==> src/rtl/mux2x1_arb_pkg.sv <==
// Shared types and helpers for the two-source round-robin packet arbiter.
package mux2x1_arb_pkg;

  // Arbiter FSM states: idle, or locked onto source A or source B.
  typedef enum logic [1:0] {
    IDLE  = 2'd0,
    GNT_A = 2'd1,
    GNT_B = 2'd2
  } state_t;

  // Mux select encodings (s=0 picks the A side, s=1 picks the B side).
  localparam logic SEL_A = 1'b0;
  localparam logic SEL_B = 1'b1;

  // Round-robin pick: on a tie the source that was not served last wins.
  function automatic state_t arb_pick(input logic a_v, input logic b_v,
                                      input logic last_served);
    state_t pick;
    pick = IDLE;
    if (a_v && b_v) begin
      pick = (last_served == SEL_A) ? GNT_B : GNT_A;
    end else if (a_v) begin
      pick = GNT_A;
    end else if (b_v) begin
      pick = GNT_B;
    end
    return pick;
  endfunction

endpackage

==> src/rtl/mux2x1_rr_arbiter_mux2x1.sv <==
// Single-bit 2:1 multiplexer cell: s=0 passes a, s=1 passes b.
module mux2x1 (
  input  logic s,
  input  logic a,
  input  logic b,
  output logic y
);

  assign y = s ? b : a;

endmodule

==> src/rtl/mux2x1_rr_arbiter.sv <==
// Round-robin, packet-locking arbiter sharing one mux2x1 datapath between two
// valid/ready sources and driving a registered single output stream.
module mux2x1_rr_arbiter
  import mux2x1_arb_pkg::*;
#(
  parameter int WIDTH     = 8,
  parameter int MAX_BEATS = 16
) (
  input  logic             clk,
  input  logic             rst_n,
  input  logic             a_valid,
  output logic             a_ready,
  input  logic [WIDTH-1:0] a_data,
  input  logic             a_last,
  input  logic             b_valid,
  output logic             b_ready,
  input  logic [WIDTH-1:0] b_data,
  input  logic             b_last,
  output logic             out_valid,
  input  logic             out_ready,
  output logic [WIDTH-1:0] out_data,
  output logic             out_last,
  output logic             out_src,
  output logic             err_long
);

  // Beat counter only has to reach MAX_BEATS-1; keep at least one bit.
  localparam int CNT_W = (MAX_BEATS > 1) ? $clog2(MAX_BEATS) : 1;
  localparam logic [CNT_W-1:0] CNT_LAST = CNT_W'(MAX_BEATS - 1);

  state_t           r_state;
  state_t           w_state_next;
  logic             r_last_served;
  logic [CNT_W-1:0] r_beat_cnt;
  logic             r_out_valid;
  logic [WIDTH-1:0] r_out_data;
  logic             r_out_last;
  logic             r_out_src;
  logic             r_err_long;

  logic             w_sel;
  logic             w_granted;
  logic             w_room;
  logic             w_x_valid;
  logic             w_x_last;
  logic [WIDTH-1:0] w_x_data;
  logic             w_accept;
  logic             w_force;
  logic             w_pkt_end;
  state_t           w_arb_idle;
  state_t           w_arb_end;

  assign w_sel     = (r_state == GNT_B);
  assign w_granted = (r_state == GNT_A) || (r_state == GNT_B);

  // Output register can take a new beat when empty or being drained this cycle.
  assign w_room  = !r_out_valid || out_ready;
  assign a_ready = (r_state == GNT_A) && w_room;
  assign b_ready = (r_state == GNT_B) && w_room;

  // Shared datapath: one mux cell per data bit plus one for last.
  generate
    for (genvar gi = 0; gi < WIDTH; gi++) begin : g_data_mux
      mux2x1 u_mux_data (
        .s (w_sel),
        .a (a_data[gi]),
        .b (b_data[gi]),
        .y (w_x_data[gi])
      );
    end
  endgenerate

  mux2x1 u_mux_last (
    .s (w_sel),
    .a (a_last),
    .b (b_last),
    .y (w_x_last)
  );

  assign w_x_valid = w_sel ? b_valid : a_valid;
  assign w_accept  = w_granted && w_x_valid && w_room;

  // A packet that reaches MAX_BEATS without last is cut off on this beat.
  assign w_force   = (r_beat_cnt == CNT_LAST) && !w_x_last;
  assign w_pkt_end = w_accept && (w_x_last || w_force);

  // From IDLE the last-served source loses ties; at packet end the source just
  // served loses ties so the other side gets the next packet without a bubble.
  assign w_arb_idle = arb_pick(a_valid, b_valid, r_last_served);
  assign w_arb_end  = arb_pick(a_valid, b_valid, w_sel);

  // Next-state logic: hold the grant until the current packet ends.
  always_comb begin
    w_state_next = r_state;
    case (r_state)
      IDLE:         w_state_next = w_arb_idle;
      GNT_A, GNT_B: if (w_pkt_end) w_state_next = w_arb_end;
      default:      w_state_next = IDLE;
    endcase
  end

  // State register, round-robin pointer and per-packet beat counter.
  always_ff @(posedge clk) begin
    if (!rst_n) begin
      r_state       <= IDLE;
      r_last_served <= SEL_B;
      r_beat_cnt    <= '0;
    end else begin
      r_state <= w_state_next;
      if (w_pkt_end) begin
        r_last_served <= w_sel;
        r_beat_cnt    <= '0;
      end else if (w_accept) begin
        r_beat_cnt <= r_beat_cnt + CNT_W'(1);
      end
    end
  end

  // Registered output stage; a held beat stays put until the sink takes it.
  always_ff @(posedge clk) begin
    if (!rst_n) begin
      r_out_valid <= 1'b0;
      r_out_data  <= '0;
      r_out_last  <= 1'b0;
      r_out_src   <= 1'b0;
    end else if (w_accept) begin
      r_out_valid <= 1'b1;
      r_out_data  <= w_x_data;
      r_out_last  <= w_x_last || w_force;
      r_out_src   <= w_sel;
    end else if (out_ready) begin
      r_out_valid <= 1'b0;
    end
  end

  // Sticky overlong-packet flag, cleared only by reset.
  always_ff @(posedge clk) begin
    if (!rst_n) begin
      r_err_long <= 1'b0;
    end else if (w_accept && w_force) begin
      r_err_long <= 1'b1;
    end
  end

  assign out_valid = r_out_valid;
  assign out_data  = r_out_data;
  assign out_last  = r_out_last;
  assign out_src   = r_out_src;
  assign err_long  = r_err_long;

endmodule

==> config.mk <==
export PLATFORM = ihp-sg13g2
export DESIGN_NAME = mux2x1_rr_arbiter
export DESIGN_NICKNAME = d
export VERILOG_FILES = /design/src/rtl/mux2x1_arb_pkg.sv /design/src/rtl/mux2x1_rr_arbiter_mux2x1.sv /design/src/rtl/mux2x1_rr_arbiter.sv
export SDC_FILE = /design/constraint.sdc
export NUM_CORES = 1
export LEC_CHECK = 0
export BUFFER_PORTS_ARGS = -buffer_cell sg13g2_buf_4
export CORE_MARGIN = 22
export CORE_UTILIZATION = 38
export DETAILED_ROUTE_END_ITERATION = 7
export GPL_ROUTABILITY_DRIVEN = 0
export PLACE_DENSITY = 0.58
export SLEW_MARGIN = 30
export SYNTH_ARGS = -nofsm -noshare
export SYNTH_HDL_FRONTEND = slang
export SYNTH_SLANG_ARGS = --single-unit
==> constraint.sdc <==
create_clock -name clk -period 1.38 [get_ports clk]
set_input_delay 0.138 -clock clk [delete_from_list [all_inputs] [get_ports clk]]
set_output_delay 0.138 -clock clk [all_outputs]
set_load 0.02 [all_outputs]
==> results of run 1 <==
## metal layers
metal | vias to the layer above | share of wire
Metal5 | - | 0
Metal4 | 0 | 0.018
Metal3 | 11 | 0.42
Metal2 | 403 | 0.56
Metal1 | 518 | -
## worst max-delay path by stage
stage | end | slack [ns]
2_1_floorplan | r_last_served | 0.38
3_3_place_gp | r_state[1] | 0.19
3_5_place_dp | r_state[1] | 0.21
4_1_cts | r_state[1] | 0.19
5_1_grt | err_long | 0.09
6_report | r_state[1] | 0.21
## power breakdown
part           internal, uW  total, uW  switching [uW]
registers               853        892            38.9
clock network           135        266             130
logic                   217        423             206
## layout by cell type (no fill, tap or decap), types with 4 or more instances in the layout
master / count
nor2_1: 19
a21oi_1: 4
dfrbpq_1: 19
buf_1: 6
nor3_1: 15
buf_4: 41
tiehi: 19
nor2b_1: 4
inv_1: 9
a221oi_1: 5
mux2_1: 10
## registers in the layout (all words and copies together) (netlist names)
signal         cells
err_long           1
r_state            2
r_last_served      1
out_valid          1
out_src            1
r_beat_cnt         4
out_last           1
out_data           8
## kinds of logic (layout without fill, tap and decap cells)
| kind of cell | after synthesis | after routing | share of synthesized area |
|---|---|---|---|
| buf+inv | 13 | 57 | 0.0548 |
| mux | 10 | 10 | 0.0945 |
| flops | 19 | 19 | 0.485 |
| xor+xnor | 3 | 3 | 0.0227 |
| other cells | 1 | 19 | 0.00378 |
| compound gates | 16 | 16 | 0.0992 |
| simple gates | 53 | 53 | 0.240 |
## Yosys cell counts (3+ instances only)
library cell | count | area [sq um]
dfrbpq_1 | 19 | 931
a221oi_1 | 5 | 72.6
mux2_1 | 10 | 181
nor2_1 | 19 | 138
xnor2_1 | 3 | 43.5
nor3_1 | 15 | 136
a21oi_1 | 4 | 36.3
nand2b_1 | 3 | 27.2
o21ai_1 | 3 | 27.2
nand2_1 | 3 | 21.8
nor2b_1 | 4 | 36.3
inv_1 | 8 | 43.5
## final cells by class
type	instances	area, sq um
clock buffers	5	72.6
clock inverters	1	5.44
fillers	277	2160
inverters	8	43.5
multi-input cells	82	876
flip-flops and latches	19	931
tie cells	19	138
repair buffers	43	575
## metrics by stage
step / util / cell area [sq um] / setup WS, ns
3_3_place_gp: 0.534 / 2560 / 0.191
3_5_place_dp: 0.534 / 2560 / 0.212
5_1_grt: 0.550 / 2640 / 0.0899
2_1_floorplan: - / 2050 / 0.375
4_1_cts: 0.550 / 2640 / 0.194
6_report: 0.550 / 2640 / 0.210
## critical path, cell delays in order, from the launching register on
cell and delay [ns]:
dfrbpq_1 0.21, nor2b_1 0.23, a21o_2 0.19, buf_1 0.17, nand2_1 0.08, a221oi_1 0.14
==> metrics.txt, run 1 <==
initial drt markers 93; Seq cells post-synth 19; worst reg2reg startpoint out_valid; Hold Path End out_valid; Metal4 Track Usage GR 0; clk_skew 0.00420 ns; Ports 37; # rows 18; yosys warns 1; total chip power 1580 uW; startpoint types flop; Main synth FF type dfrbpq_1; DRT Metal2 WL 2380 um; Top Usage Layer GRT Metal2; Metal4 Wirelength 75 um; worst path required time 1.43 ns; worst skew pair latency 0.19 ns; Metal2 Usage GRT 0.132; Die W 115 um; Slew HR 0.906; Yosys cell types 28; CTS tree done; vias in the first global route 997; worst reg2reg path depth 5; net total in the final layout 201; antenna violations before repair 0; Final Hold Viols 0; total clock sinks 19; Starting Density 0.400; DRT Pass-1 Iters 4; post_cts resized 0; CP arrival 1.22 ns; drt total wl 4230 um; worst min path class in -> reg; mean post-synth cell area 16.7 sq um; Ant. Diodes 0; Hold Crit Start rst_n; total number of vias 932; Metal3 WL 1770 um; Worst setup EP type flop; first-pass GRT wire length 6610 um; Critical Setup Path Class reg -> reg; power density over cell area 599 nW/um^2; Max-Cap Viols 0; pin count of the biggest net entering global routing 9; non-filler instance count after layout 177; n_taps 0; hpwl dp 3460 um; max-fanout violation count 0; Leak 0.150 uW; post-layout min period 1.17 ns; CTS H-tree depth 2; hold depth 3; routed len/inst 23.9 um; clock tree buffer depth 2; Die Height 115 um; grt Metal3 use 0.0732; DRC 0; Final Max Tran Viols 0; worst slew pin tran 0.234 ns; dpl cells 171; Mapped Cells 115; Vias per Instance 5.27; root buffer cell buf_4; Clock Pin Slew Worst Setup and Hold Paths 0.04 ns; crit share post-route 0.848; sequential share of the synthesized area 0.485; outcome complete, no violations; RSZ-0062 raised after global routing no; area of the core 4800 sq um; achievable frequency 0.855 GHz; Area Growth Syn to Fin 37.6%; Port Buffers 36; Final TNS setup 0 ns; synthesized cell area 1920 sq um; die area 13200 sq um; GRT Overall Usage 0.0494; Post-CTS Hold Fix Bufs 0; Detail Route Antenna Nets 0; Max Fanout on Critical Path 8; fraction of layout cells with a size suffix above 1 0.260; reg-to-reg slack, setup 0.21 ns; Setup Viol. Count Final 0; GR Overflow Total 0; CTS Buf Count 5; worst ir drop on vdd 2720 uV; FF-to-FF End r_state[1]; CP startpoint out_valid; Post-CTS Setup Inserts 0; hold_ws 0.117 ns
Power figures use the tool's default switching activity.
==> inputs of run 2 (changes only) <==
--- a/config.mk
+++ b/config.mk
@@ -10,7 +10,7 @@
 export CORE_UTILIZATION = 38
 export DETAILED_ROUTE_END_ITERATION = 7
 export GPL_ROUTABILITY_DRIVEN = 0
-export PLACE_DENSITY = 0.58
+export PLACE_DENSITY = 0.61
 export SLEW_MARGIN = 30
 export SYNTH_ARGS = -nofsm -noshare
 export SYNTH_HDL_FRONTEND = slang
==> constraint.sdc (replaced) <==
create_clock -name clk -period 1 [get_ports clk]
set_input_delay 0.1 -clock clk [delete_from_list [all_inputs] [get_ports clk]]
set_output_delay 0.1 -clock clk [all_outputs]
set_load 0.02 [all_outputs]
==> metrics.txt, run 2 (same netlist as run 1, synthesis figures left out) <==
Slowest cell on crit path dfrbpq_2; total clock sinks 19; root buffer cell buf_4; clk_skew 0.00464 ns; total chip power 2410 uW; Area Growth Syn to Fin 58.7%; Comb pwr share 0.342; max-fanout violation count 0; post-layout min period 1.03 ns; achievable frequency 0.973 GHz; Starting Density 0.400; Ant. Diodes 0; outcome complete, but fails checks; Final Hold Viols 0; GRT Overall Usage 0.0486; area of the core 4800 sq um; Leak 0.133 uW; Top Layer Used Metal4; non-filler instance count after layout 193; DRC 0; CTS tree done; Slew HR 0.913; max FFs per register 8; Clk pwr share 0.147; crit share post-route 1.03; die area 13200 sq um; Max-Cap Viols 0; CTS Buf Count 5; Net Sw Frac 0.243; Detail Route Antenna Nets 0; crit path buf inv count 1; Port Buffers 36; Die Height 115 um; Vias per Instance 5.16; worst path required time 1.06 ns; first-pass GRT wire length 6710 um; drt total wl 4450 um; worst min path class in -> reg; reg-to-reg slack, setup -0.03 ns; CP arrival 1.09 ns; net total in the final layout 217; DRT Pass-1 Iters 4; worst skew pair latency 0.19 ns; CTS H-tree depth 2; Max Fanout on Critical Path 5; Metal3 WL 1840 um; Setup Viol. Count Final 4; hpwl dp 3570 um; final worst setup slack -0.0274 ns; Final Max Tran Viols 0; worst slew pin tran 0.218 ns; fin util 0.635; Max stage delay on crit path 0.20 ns; initial drt markers 73; crit-path cells nand3b_1 > buf_1 > a21o_2 > a221oi_1 > nor2b_1; Worst setup EP type flop; RSZ-0062 raised after global routing yes; clock tree buffer depth 2; startpoint types flop; Post-CTS Hold Fix Bufs 0; Die W 115 um; worst ir drop on vdd 5240 uV; n_taps 0; # rows 18; Critical Setup Path Class reg -> reg; pin count of the biggest net entering global routing 9; fraction of layout cells with a size suffix above 1 0.446; dpl cells 183; antenna violations before repair 0; Psw 585 uW; Final TNS setup -0.0716 ns; internal power 1830 uW; failing checks negative setup slack; GR Overflow Total 0; Worst path top cell family by delay compound AO/OA/AOI/OAI gates; DRT Metal2 WL 2550 um; Clock Pin Slew Worst Setup and Hold Paths 0.04 ns; dpl cell area 2690 sq um; Post-Layout Inst Area 3050 sq um; most common cell after layout, fill and taps aside buf_4; Ports 37; vias in the first global route 1080; sequential power share 0.511; routed len/inst 23.1 um; Metal4 Wirelength 58 um; total number of vias 996; power density over cell area 792 nW/um^2; most frequent cells in the layout buf_4, tiehi, dfrbpq_1, nor2_2
[run 2: changes by cell type in the layout (fill, tap and decap cells not counted), sizes merged]
| cell | before | now |
|---|---|---|
| buf | 48 | 64 |
[run 2: timing repair]
| item | in CTS | in global routing |
|---|---|---|
| pin swaps | 3 | 22 |
| setup buffers | 0 | 4 |
| endpoints found under the setup margin | 7 | 18 |
| resized for setup | 2 | 41 |
[run 2: path summary, 6_finish.rpt]
| path | from | depth (start not counted) | endpoint |
|---|---|---|---|
| min | rst_n | 3 | out_valid |
| max reg2reg | r_state[1] | 5 | r_state[0] |
| min reg2reg | out_src | 2 | out_src |
| max | r_state[1] | 5 | r_state[0] |
[run 2: worst register-to-register path, delay by kind of cell, from the launching register on]
family,cells,stage delay (ns)
compound gates,2,0.34
flops,1,0.20
simple gates,2,0.27
buf+inv,1,0.09
[run 2: final cells by class]
| cell class | count | area, sq um |
|---|---|---|
| fillers | 245 | 1750 |
| multi-input cells | 82 | 1020 |
| flip-flops and latches | 19 | 934 |
| repair buffers | 59 | 833 |
| tie cells | 19 | 138 |
| clock buffers | 5 | 72.6 |
| inverters | 8 | 43.5 |
| clock inverters | 1 | 5.44 |
[run 2: routing by layer]
layer / up-vias / track usage
Metal2: 435 / 0.124
Metal1: 552 / -
Metal4: 0 / 0
Metal3: 9 / 0.0763
Metal5: - / 0
[run 2: per-stage QoR]
stage                     worst slack [ns]  hold WS, ns
final                              -0.0274       0.0775
after CTS                          -0.0156       0.0704
after detailed placement           -0.0163        0.272
after floorplan                    0.00263        0.185
after global placement              0.0189        0.275
after global routing                -0.101       0.0744
[run 2: power groups by stage]
stage	combinational [uW]	clock, uW	sequential (uW)
2_1_floorplan	330	0	1280
3_5_place_dp	666	0	1230
5_1_grt	890	396	1240
6_report	825	354	1230
3_3_place_gp	658	0	1230
4_1_cts	671	369	1220
==> inputs of run 3 (changes only) <==
--- a/config.mk
+++ b/config.mk
@@ -11,6 +11,7 @@
 export DETAILED_ROUTE_END_ITERATION = 7
 export GPL_ROUTABILITY_DRIVEN = 0
 export PLACE_DENSITY = 0.61
+export SKIP_CTS_REPAIR_TIMING = 1
 export SLEW_MARGIN = 30
 export SYNTH_ARGS = -nofsm -noshare
 export SYNTH_HDL_FRONTEND = slang
==> metrics.txt, run 3 (same netlist as run 1, synthesis figures left out) <==
total number of vias 1028; CTS tree done; Slew HR 0.909; initial drt markers 87; first-pass GRT wire length 6710 um; Metal2 Usage GRT 0.124; Setup Viol. Count Final 3; GR Overflow Total 0; max-fanout violation count 0; Worst setup EP type flop; Port Buffers 36; failing checks negative setup slack; n_taps 0; CTS H-tree depth 2; Ant. Diodes 0; CP arrival 1.08 ns; Clock Pin Slew Worst Setup and Hold Paths 0.04 ns; pin count of the biggest net entering global routing 9; most frequent cells in the layout buf_4, tiehi, nor2_2, dfrbpq_1, nor3_2; outcome complete, but fails checks; Detail Route Antenna Nets 0; Final Hold Viols 0; Final Max Tran Viols 0; Vias per Instance 5.33; clock tree buffer depth 2; die area 13200 sq um; Leak 0.132 uW; area of the core 4800 sq um; root buffer cell buf_4; crit path buf inv count 3; Top Usage Layer GRT Metal2; max FFs per register 8; most common cell after layout, fill and taps aside buf_4; worst ir drop on vdd 4430 uV; fraction of layout cells with a size suffix above 1 0.466; GRT Overall Usage 0.0486; Max Fanout on Critical Path 7; startpoint types flop; worst slew pin tran 0.228 ns; worst min path class in -> reg; Die Height 115 um; power density over cell area 792 nW/um^2; Slowest cell on crit path dfrbpq_2; crit share post-route 1.02; Die W 115 um; hpwl dp 3570 um; fin util 0.641; Ports 37; Critical Setup Path Class reg -> reg; Worst path top cell family by delay compound AO/OA/AOI/OAI gates; post-layout min period 1.02 ns; Metal4 Track Usage GR 0; vias in the first global route 1080; drt total wl 4470 um; Max-Cap Viols 0; clk_skew 0.00341 ns; Max stage delay on crit path 0.20 ns; net total in the final layout 217; grt Metal3 use 0.0763; antenna violations before repair 0; total clock sinks 19; Starting Density 0.400; Area Growth Syn to Fin 60.3%; CTS Buf Count 5; DRT Pass-1 Iters 4; final worst setup slack -0.0245 ns; total chip power 2440 uW; achievable frequency 0.976 GHz; routed len/inst 23.2 um; worst path required time 1.05 ns; DRC 0; worst skew pair latency 0.19 ns; # rows 18; RSZ-0062 raised after global routing yes; crit-path cells nand3b_1 > buf_1 > a21o_2 > buf_8 > buf_16 > a221oi_1
==> run 3: cell types whose count changed in the layout (fill, tap and decap cells not counted) <==
cell	previous run	this run
buf_8	6	7
nor2_2	15	17
buf_1	12	11
nor3_2	12	13
nor3_1	3	2
nor2_1	4	2
==> run 3: path summary, 6_finish.rpt <==
path	startpoint	endpoint	slack (ns)	cells past startpoint
worst min-delay path	rst_n	out_valid	0.08	3
worst max-delay path	r_state[1]	r_state[1]	-0.02	6
worst min register to register	out_src	out_src	0.29	2
worst max register to register	r_state[1]	r_state[1]	-0.02	6
==> run 3: area by class of cell <==
type / count / area (sq um)
timing repair buffer: 59 / 849
clock buffer: 5 / 72.6
inverter: 8 / 43.5
multi-input combinational: 82 / 1030
clock inverter: 1 / 5.44
sequential: 19 / 934
fill: 243 / 1720
tie: 19 / 138
==> run 3: worst min-delay path, delay by kind of cell <==
kind,cells,cell delay [ns]
buffers and inverters,2,0.10
AOI/OAI and AO/OA,1,0.04
==> run 3: metrics by stage <==
stage / cell area (sq um) / hold slack (ns) / TNS, ns / cells / worst slack (ns)
final: 3080 / 0.0770 / -0.0409 / 193 / -0.0245
after global routing: 3080 / 0.0744 / -0.838 / 193 / -0.110
after CTS: 2770 / 0.0704 / -0.129 / 189 / -0.0340
after detailed placement: 2690 / 0.272 / -0.0273 / 183 / -0.0163
after global placement: 2690 / 0.275 / 0 / 183 / 0.0189
after floorplan: 2050 / 0.185 / 0 / 133 / 0.00263
==> run 3: layer usage <==
metal	part of all wire	routed length (um)
Metal4	0.030	136
Metal3	0.42	1880
Metal5	0	0
Metal2	0.55	2450
==> run 3: power breakdown <==
group	total, uW	switching (uW)	internal, uW
Sequential	1230	49.7	1180
Combinational	849	377	472
Clock	357	170	187
